Note: the PDK is modified. The flow below ran on IHP SG13G2 with a modified .lib file, in which the cells' delays, pin capacitances and power were randomly rescaled. The results are therefore not those of the original IHP SG13G2. The other PDK files (.lef, .gds, wire RC) are unchanged.

==> config.mk <==
export PLATFORM = ihp-sg13g2
export DESIGN_NAME = result_display
export DESIGN_NICKNAME = d
export VERILOG_FILES = /design/src/rtl/result_display.sv
export SDC_FILE = /design/constraint.sdc
export NUM_CORES = 1
export LEC_CHECK = 0
export BUFFER_PORTS_ARGS = -buffer_cell sg13g2_buf_4
export CORE_ASPECT_RATIO = 1.75
export CORE_MARGIN = 22
export CORE_UTILIZATION = 34
export CTS_CLUSTER_SIZE = 5
export DETAILED_ROUTE_END_ITERATION = 10
export HOLD_SLACK_MARGIN = 0.08
export LIB_FILES = /design/modified/sg13g2_stdcell_typ_1p20V_25C.lib
export PLACE_DENSITY = 0.48
export SKIP_CTS_REPAIR_TIMING = 1
export SLEW_MARGIN = 20
export SYNTH_ARGS = -nofsm -noshare
export SYNTH_HDL_FRONTEND = slang
export SYNTH_SLANG_ARGS = --single-unit
==> constraint.sdc <==
create_clock -name clk -period 2 [get_ports clk]
set_input_delay 0.6 -clock clk [delete_from_list [all_inputs] [get_ports clk]]
set_output_delay 0.6 -clock clk [all_outputs]
set_load 0.03 [all_outputs]
==> src/rtl/result_display.sv <==
// rtl/result_display.sv - registered 8-bit to 3-digit BCD converter with multiplexed 7-segment drive
module result_display #(
  parameter int CLK_DIV = 100000
) (
  input  logic        clk,
  input  logic        rst,
  input  logic [7:0]  value,
  input  logic        load,
  output logic        busy,
  output logic        done,
  output logic [11:0] bcd,
  output logic [6:0]  seg,
  output logic [3:0]  an,
  output logic        dp
);

  localparam int CW = $clog2(CLK_DIV);

  typedef enum logic {IDLE, SHIFT} state_t;

  state_t        state, state_nx;
  logic [7:0]    bin;
  logic [11:0]   work;
  logic [2:0]    iter;
  logic [11:0]   work_adj;
  logic [11:0]   work_sh;
  logic          last_iter;
  logic [CW-1:0] scan_cnt;
  logic [1:0]    digit_idx;
  logic [3:0]    digit;

  assign dp = 1'b1;

  // Shift-add-3 step: correct each BCD nibble that would overflow after doubling, then shift.
  always_comb begin
    work_adj = work;
    for (int i = 0; i < 3; i++) begin
      if (work[i*4 +: 4] >= 4'd5) begin
        work_adj[i*4 +: 4] = work[i*4 +: 4] + 4'd3;
      end
    end
    work_sh   = {work_adj[10:0], bin[7]};
    last_iter = (iter == 3'd7);
  end

  // Next-state logic; busy simply reflects the conversion state.
  always_comb begin
    state_nx = state;
    busy     = (state == SHIFT);
    case (state)
      IDLE:    if (load) state_nx = SHIFT;
      SHIFT:   if (last_iter) state_nx = IDLE;
      default: state_nx = IDLE;
    endcase
  end

  // FSM state register.
  always_ff @(posedge clk) begin
    if (rst) state <= IDLE;
    else     state <= state_nx;
  end

  // Conversion datapath; bcd is only written on the final iteration so it holds during a conversion.
  always_ff @(posedge clk) begin
    if (rst) begin
      bin  <= '0;
      work <= '0;
      iter <= '0;
      bcd  <= '0;
      done <= 1'b0;
    end else begin
      done <= 1'b0;
      if (state == IDLE) begin
        if (load) begin
          bin  <= value;
          work <= '0;
          iter <= '0;
        end
      end else begin
        bin  <= {bin[6:0], 1'b0};
        work <= work_sh;
        iter <= iter + 3'd1;
        if (last_iter) begin
          bcd  <= work_sh;
          done <= 1'b1;
        end
      end
    end
  end

  // Free-running scan timer; advances the displayed digit every CLK_DIV cycles.
  always_ff @(posedge clk) begin
    if (rst) begin
      scan_cnt  <= '0;
      digit_idx <= '0;
    end else if (scan_cnt == CW'(CLK_DIV - 1)) begin
      scan_cnt  <= '0;
      digit_idx <= digit_idx + 2'd1;
    end else begin
      scan_cnt  <= scan_cnt + CW'(1);
    end
  end

  // Digit select with leading-zero blanking and segment decode.
  always_comb begin
    digit = bcd[3:0];
    an    = 4'b1111;
    case (digit_idx)
      2'd0: begin
        digit = bcd[3:0];
        an    = 4'b1110;
      end
      2'd1: begin
        digit = bcd[7:4];
        if (bcd[11:8] != 4'd0 || bcd[7:4] != 4'd0) an = 4'b1101;
      end
      2'd2: begin
        digit = bcd[11:8];
        if (bcd[11:8] != 4'd0) an = 4'b1011;
      end
      default: an = 4'b1111;
    endcase
    seg = 7'b1111111;
    if (an != 4'b1111) begin
      case (digit)
        4'd0:    seg = 7'b1000000;
        4'd1:    seg = 7'b1111001;
        4'd2:    seg = 7'b0100100;
        4'd3:    seg = 7'b0110000;
        4'd4:    seg = 7'b0011001;
        4'd5:    seg = 7'b0010010;
        4'd6:    seg = 7'b0000010;
        4'd7:    seg = 7'b1111000;
        4'd8:    seg = 7'b0000000;
        4'd9:    seg = 7'b0010000;
        default: seg = 7'b1111111;
      endcase
    end
  end

endmodule

==> ihp-sg13g2_excerpts/config.mk <==
# Some lines of ihp-sg13g2/config.mk
# A value set with ?= is a default, which the design's own settings replace.
export DONT_USE_CELLS += \
sg13g2_lgcp_1 \
sg13g2_sighold \
sg13g2_slgcp_1 \
sg13g2_dfrbp_2
export IO_PLACER_V ?= Metal2
export IO_PLACER_H ?= Metal3
export MIN_ROUTING_LAYER    ?= Metal2
export MAX_ROUTING_LAYER    ?= Metal5
==> ihp-sg13g2_excerpts/tech.lef <==
# Some lines of ihp-sg13g2/lef/sg13g2_tech.lef
LAYER Metal2
  TYPE ROUTING ;
  DIRECTION VERTICAL ;
  PITCH 0.48 ;
  WIDTH 0.20 ;
END Metal2
LAYER Metal3
  TYPE ROUTING ;
  DIRECTION HORIZONTAL ;
  PITCH 0.42 ;
  WIDTH 0.20 ;
END Metal3
LAYER Metal4
  TYPE ROUTING ;
  DIRECTION VERTICAL ;
  PITCH 0.48 ;
  WIDTH 0.20 ;
END Metal4
LAYER Metal5
  TYPE ROUTING ;
  DIRECTION HORIZONTAL ;
  PITCH 0.42 ;
  WIDTH 0.20 ;
END Metal5
# Some lines of ihp-sg13g2/lef/sg13g2_stdcell.lef
SITE CoreSite
  CLASS CORE ;
  SIZE 0.48 BY 3.78 ;
END CoreSite
==> ihp-sg13g2_excerpts/setRC.tcl <==
# Some lines of ihp-sg13g2/setRC.tcl
# Resistance in kohm and capacitance in pF, per um of wire. Final timing uses extracted values instead.
set_layer_rc -layer Metal2 -resistance 2.53519E-03 -capacitance 1.69121E-04
set_layer_rc -layer Metal3 -resistance 1.54329E-03 -capacitance 1.82832E-04
set_layer_rc -layer Metal4 -resistance 6.31424E-04 -capacitance 1.66454E-04
set_layer_rc -layer Metal5 -resistance 6.84051E-04 -capacitance 8.57431E-05
set_wire_rc -signal -resistance 2.07259E-03 -capacitance 1.73072E-04
set_wire_rc -clock -resistance 2.48603E-03 -capacitance 1.44812E-04
==> ihp-sg13g2_excerpts/modified/cells.lib <==
/* Modified .lib (not the original IHP SG13G2 values) */
/* Excerpt of the modified library that the flow read. Cells: for some kinds of gate, the type with
   the most instances after synthesis (run 1). Some cells of the worst setup path after layout (run
   1) are included. Delay tables are given for some arcs of that path, cut to the rows and columns
   near its slews and loads. Of an arc's conditions, only those that set its delay on the path are
   kept. The other tables are samples, cut to their first index points. Everything else is left out.
   */
/* /design/modified/sg13g2_stdcell_typ_1p20V_25C.lib (modified) */
library (sg13g2_stdcell_typ_1p20V_25C) {
  delay_model : table_lookup;
  capacitive_load_unit (1,pf);
  leakage_power_unit : "1pW";
  time_unit : "1ns";
  voltage_unit : "1V";
  input_threshold_pct_fall : 50;
  input_threshold_pct_rise : 50;
  nom_voltage : 1.2;
  output_threshold_pct_fall : 50;
  output_threshold_pct_rise : 50;
  slew_lower_threshold_pct_fall : 20;
  slew_lower_threshold_pct_rise : 20;
  slew_upper_threshold_pct_fall : 80;
  slew_upper_threshold_pct_rise : 80;
  power_lut_template (POWER_7x7ds1) {
    variable_1 : input_transition_time;
    variable_2 : total_output_net_capacitance;
  }
  lu_table_template (TIMING_DELAY_7x7ds1) {
    variable_1 : input_net_transition;
    variable_2 : total_output_net_capacitance;
  }
  power_lut_template (passive_POWER_7x1ds1) {
    variable_1 : input_transition_time;
  }
  cell (sg13g2_a21o_1) {
    area : 12.7008;
    pin (X) {
      direction : "output";
      function : "((A1*A2)+B1)";
      timing () {
        related_pin : "A1";
        timing_sense : positive_unate;
        timing_type : combinational;
        when : "!B1";
        cell_fall (TIMING_DELAY_7x7ds1) {
          index_1 ("0.0186, 0.0966, 0.174, 0.3294");
          index_2 ("0.001, 0.0234, 0.039");
          values ( \
            "0.115959, 0.196144, 0.241138", \
            "0.153612, 0.23465, 0.279865", \
            "0.178924, 0.262182, 0.307741", \
            "0.21578, 0.303647, 0.349791" \
          );
        }
      }
    }
    pin (A1) {
      direction : "input";
      capacitance : 0.00244582;
      rise_capacitance : 0.00243898;
      fall_capacitance : 0.00245267;
    }
    pin (A2) {
      direction : "input";
      capacitance : 0.00252661;
      rise_capacitance : 0.00256625;
      fall_capacitance : 0.00248695;
    }
    pin (B1) {
      direction : "input";
      capacitance : 0.00236847;
      rise_capacitance : 0.00242636;
      fall_capacitance : 0.00231058;
    }
  }
  cell (sg13g2_a21oi_1) {
    area : 9.072;
    cell_leakage_power : 204.914;
    pin (Y) {
      direction : "output";
      function : "!((A1*A2)+B1)";
    }
    pin (A1) {
      direction : "input";
      capacitance : 0.00271253;
      rise_capacitance : 0.00268733;
      fall_capacitance : 0.00273773;
    }
    pin (A2) {
      direction : "input";
      capacitance : 0.00274454;
      rise_capacitance : 0.00278624;
      fall_capacitance : 0.00270284;
    }
    pin (B1) {
      direction : "input";
      capacitance : 0.00259046;
      rise_capacitance : 0.00265392;
      fall_capacitance : 0.00252701;
    }
  }
  cell (sg13g2_and4_1) {
    area : 14.5152;
    cell_leakage_power : 235.459;
    pin (X) {
      direction : "output";
      function : "(A*B*C*D)";
      timing () {
        related_pin : "A";
        timing_sense : positive_unate;
        timing_type : combinational;
        cell_rise (TIMING_DELAY_7x7ds1) {
          index_1 ("0.0186, 0.0966");
          index_2 ("0.001, 0.0234, 0.039");
          values ( \
            "0.121748, 0.210416, 0.259173", \
            "0.15393, 0.243332, 0.292003" \
          );
        }
      }
    }
    pin (A) {
      direction : "input";
      capacitance : 0.00220389;
      rise_capacitance : 0.00219145;
      fall_capacitance : 0.00221632;
    }
    pin (B) {
      direction : "input";
      capacitance : 0.00232108;
      rise_capacitance : 0.00235314;
      fall_capacitance : 0.00228902;
    }
    pin (C) {
      direction : "input";
      capacitance : 0.00231681;
      rise_capacitance : 0.00235752;
      fall_capacitance : 0.00227609;
    }
    pin (D) {
      direction : "input";
      capacitance : 0.00232421;
      rise_capacitance : 0.0023737;
      fall_capacitance : 0.00227471;
    }
  }
  cell (sg13g2_buf_1) {
    area : 7.2576;
    cell_leakage_power : 129.071;
    pin (X) {
      direction : "output";
      function : "A";
    }
    pin (A) {
      direction : "input";
      capacitance : 0.00187861;
      rise_capacitance : 0.00190297;
      fall_capacitance : 0.00185426;
    }
  }
  cell (sg13g2_buf_2) {
    area : 9.072;
    pin (X) {
      direction : "output";
      function : "A";
      timing () {
        related_pin : "A";
        timing_sense : positive_unate;
        timing_type : combinational;
        cell_fall (TIMING_DELAY_7x7ds1) {
          index_1 ("0.0186, 0.0966");
          index_2 ("0.001, 0.0468");
          values ( \
            "0.0671525, 0.134825", \
            "0.107062, 0.176164" \
          );
        }
      }
    }
    pin (A) {
      direction : "input";
      capacitance : 0.00217399;
      rise_capacitance : 0.00221029;
      fall_capacitance : 0.00213768;
    }
  }
  cell (sg13g2_buf_4) {
    area : 14.5152;
    pin (X) {
      direction : "output";
      function : "A";
      timing () {
        related_pin : "A";
        timing_sense : positive_unate;
        timing_type : combinational;
        cell_fall (TIMING_DELAY_7x7ds1) {
          index_1 ("0.0186, 0.0966");
          index_2 ("0.001, 0.0936, 0.156");
          values ( \
            "0.0686891, 0.139311, 0.178265", \
            "0.10983, 0.181561, 0.220688" \
          );
        }
      }
    }
    pin (A) {
      direction : "input";
      capacitance : 0.00307278;
      rise_capacitance : 0.00320314;
      fall_capacitance : 0.00294244;
    }
  }
  cell (sg13g2_dfrbpq_1) {
    area : 48.9888;
    cell_leakage_power : 852.562;
    pin (Q) {
      direction : "output";
      function : "IQ";
    }
    pin (CLK) {
      direction : "input";
      capacitance : 0.0026312;
      rise_capacitance : 0.00282088;
      fall_capacitance : 0.00240989;
      internal_power () {
        rise_power (passive_POWER_7x1ds1) {
          index_1 ("0.0186, 0.0966, 0.174");
          values ( \
            "0.00563387, 0.00543685, 0.00545032" \
          );
        }
      }
    }
    pin (D) {
      direction : "input";
      capacitance : 0.00134864;
      rise_capacitance : 0.00133905;
      fall_capacitance : 0.00135823;
    }
    pin (RESET_B) {
      direction : "input";
      capacitance : 0.00483233;
      rise_capacitance : 0.00484176;
      fall_capacitance : 0.00482446;
    }
    ff (IQ,IQN) {
      clear : "RESET_B'";
      clocked_on : "CLK";
      next_state : "D";
    }
  }
  cell (sg13g2_dfrbpq_2) {
    area : 50.8032;
    pin (Q) {
      direction : "output";
      function : "IQ";
      timing () {
        related_pin : "CLK";
        timing_sense : non_unate;
        timing_type : rising_edge;
        cell_fall (TIMING_DELAY_7x7ds1) {
          index_1 ("0.0186, 0.0966");
          index_2 ("0.001, 0.0468");
          values ( \
            "0.151784, 0.208544", \
            "0.185979, 0.242673" \
          );
        }
      }
    }
    pin (CLK) {
      direction : "input";
      capacitance : 0.00264011;
      rise_capacitance : 0.00283012;
      fall_capacitance : 0.00241842;
    }
    pin (D) {
      direction : "input";
      capacitance : 0.00135212;
      rise_capacitance : 0.00134266;
      fall_capacitance : 0.00136158;
    }
    pin (RESET_B) {
      direction : "input";
      capacitance : 0.00487418;
      rise_capacitance : 0.00488403;
      fall_capacitance : 0.00486599;
    }
    ff (IQ,IQN) {
      clear : "RESET_B'";
      clocked_on : "CLK";
      next_state : "D";
    }
  }
  cell (sg13g2_inv_1) {
    area : 5.4432;
    cell_leakage_power : 107.735;
    pin (Y) {
      direction : "output";
      function : "!(A)";
      timing () {
        related_pin : "A";
        timing_sense : negative_unate;
        timing_type : combinational;
        cell_rise (TIMING_DELAY_7x7ds1) {
          index_1 ("0.0186, 0.0966");
          index_2 ("0.001, 0.0234");
          values ( \
            "0.0269398, 0.111215", \
            "0.0521818, 0.166866" \
          );
        }
      }
    }
    pin (A) {
      direction : "input";
      capacitance : 0.00324022;
      rise_capacitance : 0.0032987;
      fall_capacitance : 0.00318175;
    }
  }
  cell (sg13g2_mux2_1) {
    area : 18.144;
    cell_leakage_power : 234.022;
    pin (X) {
      direction : "output";
      function : "(!S*A0)+(S*A1)";
      timing () {
        related_pin : "A0";
        timing_sense : positive_unate;
        timing_type : combinational;
        cell_rise (TIMING_DELAY_7x7ds1) {
          index_1 ("0.0186, 0.0966, 0.174");
          index_2 ("0.001, 0.0234");
          values ( \
            "0.0738744, 0.139909", \
            "0.107082, 0.173428", \
            "0.12968, 0.196861" \
          );
        }
      }
    }
    pin (A0) {
      direction : "input";
      capacitance : 0.00339227;
      rise_capacitance : 0.00344407;
      fall_capacitance : 0.00334046;
    }
    pin (A1) {
      direction : "input";
      capacitance : 0.00351922;
      rise_capacitance : 0.00357082;
      fall_capacitance : 0.00346763;
    }
    pin (S) {
      direction : "input";
      capacitance : 0.00616138;
      rise_capacitance : 0.00621784;
      fall_capacitance : 0.00610492;
    }
  }
  cell (sg13g2_nand2_1) {
    area : 7.2576;
    cell_leakage_power : 73.9335;
    pin (Y) {
      direction : "output";
      function : "!(A*B)";
      internal_power () {
        related_pin : "B";
        rise_power (POWER_7x7ds1) {
          index_1 ("0.0186, 0.0966, 0.174");
          index_2 ("0.001, 0.0234");
          values ( \
            "0.00105498, 0.00113478", \
            "0.000972477, 0.00106115", \
            "0.0010354, 0.0010278" \
          );
        }
      }
    }
    pin (A) {
      direction : "input";
      capacitance : 0.00314566;
      rise_capacitance : 0.00319113;
      fall_capacitance : 0.0031002;
    }
    pin (B) {
      direction : "input";
      capacitance : 0.00324615;
      rise_capacitance : 0.00337467;
      fall_capacitance : 0.00311762;
    }
  }
  cell (sg13g2_nand4_1) {
    area : 10.8864;
    pin (Y) {
      direction : "output";
      function : "!(A*B*C*D)";
      timing () {
        related_pin : "D";
        timing_sense : negative_unate;
        timing_type : combinational;
        cell_fall (TIMING_DELAY_7x7ds1) {
          index_1 ("0.0186, 0.0966");
          index_2 ("0.001, 0.0234");
          values ( \
            "0.0862746, 0.271326", \
            "0.113146, 0.301584" \
          );
        }
      }
    }
    pin (A) {
      direction : "input";
      capacitance : 0.00312942;
      rise_capacitance : 0.00316369;
      fall_capacitance : 0.00309514;
    }
    pin (B) {
      direction : "input";
      capacitance : 0.00328127;
      rise_capacitance : 0.00338661;
      fall_capacitance : 0.00317592;
    }
    pin (C) {
      direction : "input";
      capacitance : 0.00330169;
      rise_capacitance : 0.00342088;
      fall_capacitance : 0.00318249;
    }
    pin (D) {
      direction : "input";
      capacitance : 0.00326928;
      rise_capacitance : 0.00340218;
      fall_capacitance : 0.00313639;
    }
  }
  cell (sg13g2_nor2_1) {
    area : 7.2576;
    cell_leakage_power : 121.068;
    pin (Y) {
      direction : "output";
      function : "!(A+B)";
      timing () {
        related_pin : "A";
        timing_sense : negative_unate;
        timing_type : combinational;
        cell_rise (TIMING_DELAY_7x7ds1) {
          index_1 ("0.0186, 0.0966");
          index_2 ("0.001, 0.0234");
          values ( \
            "0.0625024, 0.257646", \
            "0.0977598, 0.30402" \
          );
        }
      }
      internal_power () {
        related_pin : "B";
        rise_power (POWER_7x7ds1) {
          index_1 ("0.0186, 0.0966, 0.174");
          index_2 ("0.001, 0.0234, 0.039");
          values ( \
            "0.00126675, 0.00150368, 0.0015051", \
            "0.00121944, 0.00136004, 0.00138018", \
            "0.00130683, 0.0013475, 0.00135829" \
          );
        }
      }
    }
    pin (A) {
      direction : "input";
      capacitance : 0.00243254;
      rise_capacitance : 0.00240974;
      fall_capacitance : 0.00245534;
    }
    pin (B) {
      direction : "input";
      capacitance : 0.00233525;
      rise_capacitance : 0.00239422;
      fall_capacitance : 0.00227627;
    }
  }
  cell (sg13g2_o21ai_1) {
    area : 9.072;
    cell_leakage_power : 187.427;
    pin (Y) {
      direction : "output";
      function : "!((A1+A2)*B1)";
      timing () {
        related_pin : "A1";
        timing_sense : negative_unate;
        timing_type : combinational;
        cell_rise (TIMING_DELAY_7x7ds1) {
          index_1 ("0.0186, 0.0966");
          index_2 ("0.001, 0.0234, 0.039");
          values ( \
            "0.0701836, 0.234808, 0.347533", \
            "0.100116, 0.268834, 0.381856" \
          );
        }
      }
    }
    pin (A1) {
      direction : "input";
      capacitance : 0.00269724;
      rise_capacitance : 0.00277134;
      fall_capacitance : 0.00262314;
    }
    pin (A2) {
      direction : "input";
      capacitance : 0.00267248;
      rise_capacitance : 0.00282203;
      fall_capacitance : 0.00252293;
    }
    pin (B1) {
      direction : "input";
      capacitance : 0.0025677;
      rise_capacitance : 0.0026397;
      fall_capacitance : 0.00249571;
    }
  }
  cell (sg13g2_or2_1) {
    area : 9.072;
    cell_leakage_power : 121.789;
    pin (X) {
      direction : "output";
      function : "(A+B)";
      timing () {
        related_pin : "A";
        timing_sense : positive_unate;
        timing_type : combinational;
        cell_rise (TIMING_DELAY_7x7ds1) {
          index_1 ("0.0186, 0.0966, 0.174");
          index_2 ("0.001, 0.0234");
          values ( \
            "0.0501664, 0.108883", \
            "0.0832421, 0.142425", \
            "0.104572, 0.164529" \
          );
        }
      }
    }
    pin (A) {
      direction : "input";
      capacitance : 0.00283906;
      rise_capacitance : 0.00282819;
      fall_capacitance : 0.00284992;
    }
    pin (B) {
      direction : "input";
      capacitance : 0.00264169;
      rise_capacitance : 0.0027013;
      fall_capacitance : 0.00258206;
    }
  }
  cell (sg13g2_tiehi) {
    area : 7.2576;
    cell_leakage_power : 72.5826;
    pin (L_HI) {
      direction : "output";
      function : "1";
    }
  }
  cell (sg13g2_xnor2_1) {
    area : 14.5152;
    cell_leakage_power : 204.505;
    pin (Y) {
      direction : "output";
      function : "!(A^B)";
      timing () {
        related_pin : "B";
        timing_sense : positive_unate;
        timing_type : combinational;
        when : "A";
        cell_fall (TIMING_DELAY_7x7ds1) {
          index_1 ("0.0186, 0.0966");
          index_2 ("0.001, 0.0234");
          values ( \
            "0.106471, 0.241521", \
            "0.153858, 0.292479" \
          );
        }
      }
    }
    pin (A) {
      direction : "input";
      capacitance : 0.00483474;
      rise_capacitance : 0.00486328;
      fall_capacitance : 0.0048062;
    }
    pin (B) {
      direction : "input";
      capacitance : 0.00437595;
      rise_capacitance : 0.00439426;
      fall_capacitance : 0.00435763;
    }
  }
}
(results with the modified .lib)
### Yosys cells after proc, flatten, opt, wreduce, memory -nomap -nowiden

Memories as Yosys holds them, arrays and structs flattened.
Index checks and enable logic that the tools add are counted.

| storage, ports and cells | value |
|---|---|
| flip-flop bits (word level) | 56 |
| memory bits (read-only) | 112 |
| bits of input ports | 11 |
| output and inout port bits | 26 |
| memories kept | 1 |

Memories:

| memory | words | bits a word | read ports | clocked after Yosys merged registers in | wr ports | RTL line | RTL |
|---|---|---|---|---|---|---|---|
| (no name shown) | 16 | 7 | 1 | 0 | 0 | 125 | `case (digit)` |

| cells by class | value |
|---|---|
| $add $sub $neg | 6 |
| $lt $le $gt $ge | 3 |
| eq/ne operators | 5 |
| mux-type cells | 18 |
| bitwise gates (word level) | 1 |
| reduce and logical (&&, ||, !) cells | 9 |

Operator list:

| operator | number |
|---|---|
| 12-bit two-way mux | 2 |
| 17-bit by 1-bit adder with 17-bit output (second input constant) | 1 |
| 17-bit == test (second input constant) | 1 |
| 8-bit two-way mux | 2 |
| 4-bit by 3-bit greater-or-equal comparator with 1-bit output (second input constant) | 3 |
| 3-bit two-way mux | 4 |
| 3-bit one-hot mux with 3 select lines | 1 |
| 4-bit by 2-bit adder with 4-bit output (second input constant) | 2 |
| 4-bit two-way mux | 2 |
| 4-bit one-hot mux with 2 select lines | 1 |
| 4-bit nonzero test | 2 |
| 7-bit two-way mux | 1 |
| 2-bit OR reduction | 3 |
| 4-bit inequality test (second input constant) | 1 |
| 3-bit by 1-bit adder with 3-bit output (second input constant) | 1 |
| 3-bit by 2-bit adder with 3-bit output (second input constant) | 1 |
| 3-bit == test (second input constant) | 1 |
| 1-bit two-way mux | 3 |
| 2-bit by 1-bit adder with 2-bit output (second input constant) | 1 |
| 2-bit by 1-bit == test with 1-bit output (second input constant) | 1 |
| 2-bit == test (second input constant) | 1 |
| 2-bit logical NOT | 1 |
| 2-bit two-way mux | 1 |
| 1-bit one-hot mux with 2 select lines | 1 |
| other kinds (4) | 4 |

### Logic depth before layout (Yosys ltp)

Gate-level depths: netlist (run 1).

| logic depth | value |
|---|---|
| depth in word-level cells | 6 |
| gate-level depth with buffers | 7 |
| mapped depth without buffers | 5 |

### Least setup slack after synthesis (run 1)

OpenSTA, ideal clock, no wires.

| timing | value |
|---|---|
| path kind | register to output |
| start point | register bcd[8] |
| end point | output seg[3] |
| data arrival time | 1.256 ns |
| required time | 1.400 ns |
| setup slack | 0.144 ns |
| cell stages (with the launch flop) | 6 |
| path buffers | 0 |
| path through | dfrbpq_1 -> nor4_1 -> a21oi_1 -> o21ai_1 -> a221oi_1 -> o21ai_1 |

| on the way | value |
|---|---|
| longest elaborated chain between the ends | 6 |
| elaborated cells between the ends (all ways) | 9 |
| classes of those cells | eq/ne: 1; mux: 5; reduce/logical: 2; memory: 1 |

RTL lines:

| element | RTL line | RTL |
|---|---|---|
| start, declared | 11 | `output logic [11:0] bcd,` |
| start signal, assigned | 84 | `bcd <= work_sh;` |
| 4-bit nonzero test | 115, 119 |  |
| 1-bit logical OR | 115 | `if (bcd[11:8] != 4'd0 \|\| bcd[7:4] != 4'd0) an = 4'b1101;` |
| 2-bit two-way mux | 115 |  |
| 3-bit one-hot mux with 3 select lines | 108 | `case (digit_idx)` |
| 4-bit inequality test | 124 | `if (an != 4'b1111) begin` |
| 7-bit two-way mux * | 124 |  |
| end, declared | 12 | `output logic [6:0] seg,` |

Every way passes the cells marked *; elsewhere a longest branch is shown, timed or not.

### Worst setup path after layout (run 1)

| timing | value |
|---|---|
| start point | register digit_idx[0] |
| end point | output seg[1] |

| on the way | value |
|---|---|
| longest elaborated chain between the ends | 4 |
| elaborated cells between the ends (all ways) | 8 |
| classes of those cells | eq/ne: 3; mux: 3; reduce/logical: 1; memory: 1 |

RTL lines:

| element | RTL line | RTL |
|---|---|---|
| start, declared | 29 | `logic [1:0] digit_idx;` |
| start signal, assigned | 98 | `digit_idx <= digit_idx + 2'd1;` |
| 2-bit == test (tied with other cells) | 108 |  |
| 4-bit one-hot mux with 2 select lines or 3-bit one-hot mux with 3 select lines (tied branches) | 108 |  |
| memory read 16 x 7 bit or 4-bit inequality test (tied branches) | n/a |  |
| 7-bit two-way mux * | 124 |  |

Marks and branches as above.

### Cells and area after synthesis (run 1), for the excerpt's cell types

Cells by type:

| cell type | number | area (sq um) |
|---|---|---|
| dfrbpq_1 | 56 | 2743.4 |
| nand2_1 | 52 | 377.4 |
| nor2_1 | 50 | 362.9 |
| a21oi_1 | 38 | 344.7 |
| o21ai_1 | 20 | 181.4 |
| buf_1 | 19 | 137.9 |
| xnor2_1 | 13 | 188.7 |
| inv_1 | 12 | 65.3 |
| nand4_1 | 8 | 87.1 |
| mux2_1 | 7 | 127.0 |
| and4_1 | 7 | 101.6 |
| a21o_1 | 5 | 63.5 |
| buf_2 | 3 | 27.2 |
| or2_1 | 2 | 18.1 |
| tiehi | 1 | 7.3 |
| types not in the excerpt (14) | 76 | 809.0 |
| total | 369 | 5642.5 |

### Cell delays on the worst setup path of the routed design (run 1)

Extracted parasitics: loads include the wires, and delays are computed at the effective capacitance, not at the whole load.

| start of the path | value |
|---|---|
| path kind | register to output |
| clock arrival at the launching flip-flop | 0.1892 ns |

Arcs:

| cell type | arc | edge in and out | input wire delay (ns) | slew at the input (ns) | fanout | load (pF) | arc delay (ns) | arrival at the output (ns) |
|---|---|---|---|---|---|---|---|---|
| dfrbpq_2 | CLK->Q | rise->fall | 0.0000 | 0.0339 | 6 | 0.0226 | 0.1850 | 0.3743 |
| xnor2_1 | B->Y | fall->fall | 0.0002 | 0.0428 | 1 | 0.0044 | 0.1418 | 0.5164 |
| buf_2 | A->X | fall->fall | 0.0000 | 0.0699 | 4 | 0.0211 | 0.1233 | 0.6397 |
| buf_1 | A->X | fall->fall | 0.0002 | 0.0496 | 1 | 0.0034 | 0.0789 | 0.7189 |
| nand2_1 | B->Y | fall->rise | 0.0000 | 0.0240 | 4 | 0.0190 | 0.0836 | 0.8025 |
| nand4_1 | D->Y | rise->fall | 0.0002 | 0.0925 | 1 | 0.0076 | 0.1668 | 0.9695 |
| a21o_1 | A1->X | fall->fall | 0.0001 | 0.1512 | 1 | 0.0032 | 0.1798 | 1.1493 |
| a21o_1 | A1->X | fall->fall | 0.0000 | 0.0365 | 1 | 0.0042 | 0.1363 | 1.2856 |
| buf_4 | A->X | fall->fall | 0.0000 | 0.0388 | 1 | 0.0333 | 0.1038 | 1.3895 |

| at the end point | value |
|---|---|
| data arrival time | 1.3899 ns |
| required time | 1.4000 ns |
| setup slack | 0.0101 ns |

(results with the modified .lib)
==> reports/metrics.cfg, run 1 <==
[placed_design]
portBuffers = 34
hpwl_mm = 8.38
place_congestion = 0.475

[worst_setup_path]
crit_start = digit_idx[0]
cp_slowest_cell = dfrbpq_2
path_max_fanout = 6
crit_path_frequent_cell = a21o_1
reg2reg_from = scan_cnt[7]
start_kind = register
crit_chain = xnor2_1 > buf_2 > buf_1 > nand2_1 > nand4_1 > a21o_1 > a21o_1 > buf_4
slowest_delay_ps = 190
worstSetupPathType = register to output port
end_kind = output port
reg2regPathDepth = 7
crit_required_ps = 1400
critPathBufInv = 3
arrival_ps = 1390
critical_path.top_delay_family = compound AO/OA/AOI/OAI gates
cp_num_cells = 8

[grt]
antenna_found_initial = 0
grt_pass1_vias = 2704
grt_max_degree = 9
grt_first_pass_wirelength_mm = 17.0
grt_overflow = 0
grt_use_total = 0.0508

[drt]
drtIter0Drc = 118
drtPass1Iterations = 4
metal4_length_um = 55
wl_mm = 10.9
dr_wl_metal3_mm = 4.38
num_vias = 2682
drc = 0
routedWlPerCell_um = 22.4
viasPerCell = 5.52
ant_nets = 0
drt-metal2-wl_mm = 6.46

[status]
status = completed

[timing]
fmax_mhz = 503
min_period_over_period = 0.995
finalHoldViolations = 0
min_period_ps = 1990
relSlewSlack = 0.820
slew_violations = 0
setup_viol = 0
rsz0062_at_grt = true
tns_ps = 0
drv_fanout = 0
worst_pin_slew_ps = 450
fin_worst_skew_ps = 1.88

[synthesis]
synth_top_flop_cell = dfrbpq_1
synth_top_area_share = 0.486
synth.avg_cell_area_sq_um = 15.3
yosysWarnings = 1
yosys-top-cells-area = dfrbpq_1 49%, nand2_1 6.7%, nor2_1 6.4%
yosysTopAreaCell = dfrbpq_1
synth_area_sq_um = 5640
synth.distinct_cells = 29
ys_ff_latch = 56
ys_seq_area_frac = 0.486
synth_common_cells = 56 x dfrbpq_1, 52 x nand2_1, 50 x nor2_1
yosys.cell_count.top_type = dfrbpq_1
syn_inst = 369

[power]
leakage_nw = 757
irDropWorstVdd_mv = 1.81
p_per_area_nw_per_um2 = 188

[die]
die_h_um = 214
die_w_um = 141
dieArea_sq_um = 30300
rows = 44
core_sq_um = 16100
start_util = 0.350
tap_cells = 0
io_pins = 37

[clocking]
htree_levels = 3
clk_pin_slew_ps = 30
cts_tree = built
cts_sinks = 56
cts_buffers = 9
ctsRootBufferMaster = buf_8
cts.path.max_buffers = 2
clkLatencyLatePin_ps = 190

[min_path]
hp-start = bin[0]
min_path_cells = 2
hp-class = register to register

[layout]
fin_util = 0.432
drive_above_1_share = 0.138
seq_area_sq_um = 2750
antennaDiodeCount = 0
multi_input_area_sq_um = 2700
syn_to_final_growth_pct = 23.5
nets = 499
fill_cells = 1035

[job]
max_cap_viol_count = 0

-- sequential cells by signal, summed over array words and instances (netlist names) --
name,cells
iter,3
bcd,12
done,1
work,12
bin,8
busy,1
scan_cnt,17
digit_idx,2
-- layer usage --
layer,part of all wire,global-route usage,vias up
Metal4,0.0051,0,0
Metal2,0.59,0.141,1178
Metal1,-,-,1481
Metal5,0,0,-
Metal3,0.40,0.0706,23
-- power by group --
part | total (mW) | internal (mW) | switching (mW)
Combinational | 0.0736 | 0.0198 | 0.0536
Clock | 0.446 | 0.189 | 0.256
Sequential | 0.792 | 0.783 | 0.00928
-- area by class of cell --
type / count / share of cell area
Tie cell: 58 / 0.0604
Inverter: 12 / 0.00937
Timing Repair Buffer: 73 / 0.117
Multi-Input combinational cell: 278 / 0.388
Sequential cell: 56 / 0.395
Clock buffer: 9 / 0.0305
-- metrics by stage --
stage	instances	area [sq um]	hold slack (ps)	power, mW	setup slack [ps]
after global placement	467	6600	279	0.873	91.1
after global routing	486	6970	321	1.38	-91.8
after floorplan	426	6060	265	0.846	144
after CTS	476	6810	295	1.33	-166
final	486	6970	294	1.31	10.1
after detailed placement	467	6600	286	0.874	54.8
-- placed cells by master, fill, tap and decap left out, types with 3 or more instances in the layout --
cell      instances
tiehi            58
dfrbpq_1         51
nor2_1           50
nand2_1          49
a21oi_1          37
buf_1            33
buf_4            31
o21ai_1          20
nor3_1           20
xnor2_1          13
inv_1            12
buf_8            12
nand3_1          11
nand4_1           8
xor2_1            8
a22oi_1           7
nand3b_1          7
mux2_1            7
and2_1            6
and4_1            6
buf_2             6
a21o_1            5
nor2b_1           5
dfrbpq_2          5
nor4_2            3
nand2_2           3
-- tightest hold or removal path, cell delays in order (launching register included) --
cell and delay, ps:
dfrbpq_1 160, nand2_1 30, a21oi_1 60
-- logic make-up (layout without fill, tap and decap cells) --
| group | count (synthesis) | count (layout) | share of synthesized area |
|---|---|---|---|
| AO/OA/AOI/OAI | 71 | 71 | 0.121 |
| XOR/XNOR | 21 | 21 | 0.0540 |
| buffers and inverters | 34 | 94 | 0.0408 |
| flip-flops | 56 | 56 | 0.486 |
| multiplexers | 7 | 7 | 0.0225 |
| other | 1 | 58 | 0.00129 |
| AND/OR/NAND/NOR | 179 | 179 | 0.275 |
-- worst paths after layout --
path,to,slack [ps]
max,seg[1],10
min,bin[1],290
max reg2reg,scan_cnt[5],570
min reg2reg,bin[1],290
Power figures use the tool's default switching activity.
==> run 2: changes to the inputs <==
--- a/config.mk
+++ b/config.mk
@@ -14,6 +14,7 @@
 export HOLD_SLACK_MARGIN = 0.08
 export LIB_FILES = /design/modified/sg13g2_stdcell_typ_1p20V_25C.lib
 export PLACE_DENSITY = 0.48
+export SETUP_SLACK_MARGIN = 0.4
 export SKIP_CTS_REPAIR_TIMING = 1
 export SLEW_MARGIN = 20
 export SYNTH_ARGS = -nofsm -noshare
(results with the modified .lib)
==> reports/metrics.cfg, run 2 (same netlist as run 1, synthesis figures left out) <==
[status]
status = finished with violations
violations = setup timing

[clocking]
cts_sinks = 56  ; unchanged
cts_buffers = 9  ; unchanged
ctsRootBufferMaster = buf_8
cts.path.max_buffers = 2  ; unchanged
htree_levels = 3  ; unchanged
clkLatencyLatePin_ps = 190  ; about the same
cts_tree = built
clk_pin_slew_ps = 30  ; about the same

[placed_design]
place_congestion = 0.488  ; +2.7%
place_ws_ps = 28.1  ; -26.7 ps
hpwl_mm = 8.48  ; +1.2%
placed_area_sq_um = 6590  ; about the same
portBuffers = 34  ; unchanged

[worst_setup_path]
reg2reg_from = scan_cnt[7]
reg2reg_to = scan_cnt[8]
path_max_fanout = 6  ; unchanged
crit_path_end = seg[0]
crit_required_ps = 1400  ; about the same
end_kind = output port
r2r_slack_ps = 590  ; +20 ps
reg2regPathDepth = 6  ; -1
crit_start = digit_idx[0]
worstSetupPathType = register to output port
arrival_ps = 1460  ; +70 ps
start_kind = register

[min_path]
hp-start = bin[6]
hp-class = register to register

[job]
max_cap_viol_count = 0  ; unchanged

[grt]
grt_overflow = 0  ; unchanged
antenna_found_initial = 0  ; unchanged
grt_first_pass_wirelength_mm = 17.4  ; +2.1%
grt_max_degree = 9  ; unchanged
grt_pass1_vias = 2742  ; +1.4%
grt_use_total = 0.0515  ; +0.000705

[layout]
multi_input_area_sq_um = 2710  ; +0.27%
seq_area_sq_um = 2750  ; about the same
most-common-layout-cells = 58 x tiehi, 50 x nor2_1, 50 x dfrbpq_1
drive_above_1_share = 0.145  ; +0.00756
largest_reg_flops = 17  ; unchanged
design_area_sq_um = 7110  ; +2.0%
fill_cells = 1051  ; +1.5%
antennaDiodeCount = 0  ; unchanged
reg.largest.list = scan_cnt (17), bcd (12), work (12)
layout_commonest_cell = tiehi
regMostFlops = scan_cnt
nets = 508  ; +1.8%
fin_util = 0.441  ; +0.00878
syn_to_final_growth_pct = 26.0

[power]
p_per_area_nw_per_um2 = 188  ; -0.35%
leakage_nw = 742  ; -1.9%
irDropWorstVdd_mv = 3.19  ; +77%

[die]
rows = 44  ; unchanged
die_h_um = 214  ; unchanged
dieArea_sq_um = 30300  ; unchanged
die_w_um = 141  ; unchanged
io_pins = 37  ; unchanged
core_sq_um = 16100  ; unchanged
start_util = 0.350  ; unchanged
tap_cells = 0  ; unchanged

[drt]
ant_nets = 0  ; unchanged
routedWlPerCell_um = 21.9  ; -2.3%
drtPass1Iterations = 4  ; unchanged
wl_mm = 11.0  ; +0.92%
drt-metal2-wl_mm = 6.41  ; -0.68%
dr_wl_metal3_mm = 4.32  ; -1.2%
drtIter0Drc = 94  ; -20%
metal4_length_um = 249  ; +350%
num_vias = 2790  ; +4.0%
viasPerCell = 5.56  ; +0.71%
drc = 0  ; unchanged

[timing]
relSlewSlack = 0.831  ; +0.0107
min_period_ps = 2060  ; +67.4 ps
min_period_over_period = 1.03  ; +0.0337
setup_viol = 3  ; +3
fmax_mhz = 486  ; -3.3%
worst_pin_slew_ps = 424  ; -26.8 ps
rsz0062_at_grt = true
finalHoldViolations = 0  ; unchanged
drv_fanout = 0  ; unchanged
slew_violations = 0  ; unchanged
worst_slack_ps = -57.3  ; -67.4 ps
tns_ps = -119  ; -119 ps
whs_ps = 293  ; -0.297 ps
fin_worst_skew_ps = 2.73  ; +0.856 ps

-- run 2: changes by cell type in the layout (fill, tap and decap cells not counted), sizes merged --
cell  change
buf      +16
-- run 2: metrics by stage --
step | instances | total power, mW
floorplan | 426 | 0.847
global placement | 461 | 0.874
detailed placement | 461 | 0.874
CTS | 477 | 1.36
global route | 502 | 1.41
finish | 502 | 1.33
-- run 2: how the worst min path moves through the flow --
stage	to	depth (start not counted)
3_3_place_gp	bin[7]	2
4_1_cts	bin[7]	2
2_1_floorplan	bin[1]	2
3_5_place_dp	bin[7]	2
6_report	bin[7]	2
5_1_grt	bin[5]	2
-- run 2: report_power, final --
group / internal, mW / switching (mW)
clock: 0.211 / 0.256
combinational: 0.0203 / 0.0528
sequential: 0.783 / 0.00966
-- run 2: area by class of cell --
type | count | share of cell area
sequential | 56 | 0.387
multi-input combinational | 278 | 0.381
timing repair buffer | 82 | 0.126
tie | 58 | 0.0592
clock buffer | 16 | 0.0370
inverter | 12 | 0.00919
-- run 2: metal layers --
| metal | part of all wire | GRT usage | vias up |
|---|---|---|---|
| Metal5 | 0.00027 | 0 | - |
| Metal1 | - | - | 1506 |
| Metal3 | 0.39 | 0.0716 | 48 |
| Metal4 | 0.023 | 0 | 2 |
| Metal2 | 0.58 | 0.143 | 1234 |
-- run 2: critical path, cell delays in order (launching register included) --
cell,delay (ps)
dfrbpq_2,190
nor2b_2,230
a22oi_1,140
buf_2,140
buf_1,80
a22oi_1,110
o21ai_1,100
a21o_2,180
buf_4,110
==> run 3: changes to the inputs <==
--- a/config.mk
+++ b/config.mk
@@ -6,6 +6,8 @@
 export NUM_CORES = 1
 export LEC_CHECK = 0
 export BUFFER_PORTS_ARGS = -buffer_cell sg13g2_buf_4
+export CELL_PAD_IN_SITES_DETAIL_PLACEMENT = 0
+export CELL_PAD_IN_SITES_GLOBAL_PLACEMENT = 1
 export CORE_ASPECT_RATIO = 1.75
 export CORE_MARGIN = 22
 export CORE_UTILIZATION = 34
@@ -13,7 +15,7 @@
 export DETAILED_ROUTE_END_ITERATION = 10
 export HOLD_SLACK_MARGIN = 0.08
 export LIB_FILES = /design/modified/sg13g2_stdcell_typ_1p20V_25C.lib
-export PLACE_DENSITY = 0.48
+export PLACE_DENSITY = 0.58
 export SETUP_SLACK_MARGIN = 0.4
 export SKIP_CTS_REPAIR_TIMING = 1
 export SLEW_MARGIN = 20
(results with the modified .lib)
==> reports/metrics.cfg, run 3 (same netlist as run 1, synthesis figures left out) <==
[grt]
grt_overflow = 0  ; unchanged
antenna_found_initial = 0  ; unchanged
grt_max_degree = 9  ; unchanged
grt_use_total = 0.0544  ; +0.00285
grt_first_pass_wirelength_mm = 17.8  ; +2.7%
grt_pass1_vias = 2682  ; -2.2%

[power]
p_seq_frac = 0.591  ; -0.003
clkPwrFrac = 0.355  ; +0.004
combPwrFrac = 0.054  ; about the same
leakage_nw = 751  ; +1.1%
p_sw_frac = 0.248  ; +0.00955
irDropWorstVdd_mv = 1.55  ; -51%
power.internal_mw = 1.01  ; -0.67%
p_per_area_nw_per_um2 = 190  ; +1.1%
p_switching_mw = 0.333  ; +4.6%

[die]
start_util = 0.350  ; unchanged
dieArea_sq_um = 30300  ; unchanged
rows = 44  ; unchanged
tap_cells = 0  ; unchanged
io_pins = 37  ; unchanged
core_sq_um = 16100  ; unchanged
die_h_um = 214  ; unchanged
die_w_um = 141  ; unchanged

[timing]
worst_slack_ps = -20.5  ; +36.8 ps
whs_ps = 298  ; +4.23 ps
relSlewSlack = 0.870  ; +0.0386
rsz0062_at_grt = true
min_period_ps = 2020  ; -36.8 ps
min_period_over_period = 1.01  ; -0.0184
tns_ps = -22.9  ; +95.7 ps
slew_violations = 0  ; unchanged
drv_fanout = 0  ; unchanged
fin_worst_skew_ps = 4.23  ; +1.50 ps
fmax_mhz = 495  ; +1.8%
finalHoldViolations = 0  ; unchanged
setup_viol = 2  ; -1
worst_pin_slew_ps = 327  ; -96.7 ps

[layout]
multi_input_area_sq_um = 2720  ; +0.33%
regMostFlops = scan_cnt
reg.largest.list = scan_cnt (17), bcd (12), work (12)
most-common-layout-cells = 58 x tiehi, 50 x nor2_1, 50 x dfrbpq_1
antennaDiodeCount = 0  ; unchanged
largest_reg_flops = 17  ; unchanged
nets = 505  ; -0.59%
layout_commonest_cell = tiehi
drive_above_1_share = 0.147  ; +0.00146
fill_cells = 1029  ; -2.1%
syn_to_final_growth_pct = 25.4
seq_area_sq_um = 2750  ; unchanged
fin_util = 0.439  ; -0.00203

[drt]
drc = 0  ; unchanged
viasPerCell = 5.42  ; -2.5%
drtIter0Drc = 123  ; +31%
routedWlPerCell_um = 23.4  ; +6.9%
num_vias = 2693  ; -3.5%
wl_mm = 11.6  ; +5.8%
ant_nets = 0  ; unchanged
drtPass1Iterations = 4  ; unchanged

[clocking]
cts_buffers = 9  ; unchanged
cts.path.max_buffers = 2  ; unchanged
cts_sinks = 56  ; unchanged
htree_levels = 3  ; unchanged
clk_pin_slew_ps = 30  ; about the same
ctsRootBufferMaster = buf_8
clkLatencyLatePin_ps = 190  ; about the same
cts_tree = built

[worst_setup_path]
path_max_fanout = 7  ; +1
start_kind = register
worstSetupPathType = register to output port
end_kind = output port
crit_required_ps = 1400  ; about the same
arrival_ps = 1420  ; -40 ps

[job]
max_cap_viol_count = 0  ; unchanged

[status]
status = finished with violations
violations = setup timing

[placed_design]
hpwl_mm = 9.04  ; +6.6%
portBuffers = 34  ; unchanged
place_congestion = 0.496  ; +1.6%

[min_path]
hp-class = register to register

-- run 3: routing by layer --
layer	vias to the layer above	share of wire	track usage	wire length [um]
Metal5	-	0	0	0
Metal4	0	0.017	0	196
Metal3	24	0.39	0.0755	4540
Metal2	1167	0.59	0.151	6890
Metal1	1502	-	-	-
-- run 3: path summary, 6_finish.rpt --
kind                 from           end  depth (start not counted)  slack [ps]
min                bin[6]        bin[7]                          2         300
min reg2reg        bin[6]        bin[7]                          2         300
max reg2reg   scan_cnt[7]  digit_idx[1]                          5         620
max          digit_idx[0]        seg[0]                          7         -20
-- run 3: stage by stage --
step	cells	cell area, sq um	worst slack (ps)	total power [mW]
after CTS	476	6840	-174	1.37
after floorplan	426	6130	184	0.847
after global placement	462	6600	62.6	0.874
final	497	7080	-20.5	1.34
after detailed placement	462	6600	45.8	0.874
after global routing	497	7080	-129	1.42
-- run 3: cell type report --
class | count | share of cell area
sequential | 56 | 0.389
multi-input combinational | 278 | 0.384
timing repair buffer | 79 | 0.123
tie | 58 | 0.0595
clock buffer | 14 | 0.0351
inverter | 12 | 0.00923
-- run 3: power by group through the flow --
stage          registers (mW)  logic, mW  clock network (mW)
2_1_floorplan           0.799     0.0474                   0
3_3_place_gp            0.802     0.0725                   0
3_5_place_dp            0.802     0.0724                   0
4_1_cts                 0.793     0.0729               0.501
5_1_grt                 0.794     0.0849               0.538
6_report                0.793     0.0725               0.476
-- run 3: critical path, stage by stage, from the launching register on --
cell      delay (ps)
dfrbpq_2         190
nor2b_2          230
a22oi_1          140
buf_2            140
a22oi_1          150
o21ai_1          110
a21o_2           180
buf_8            100
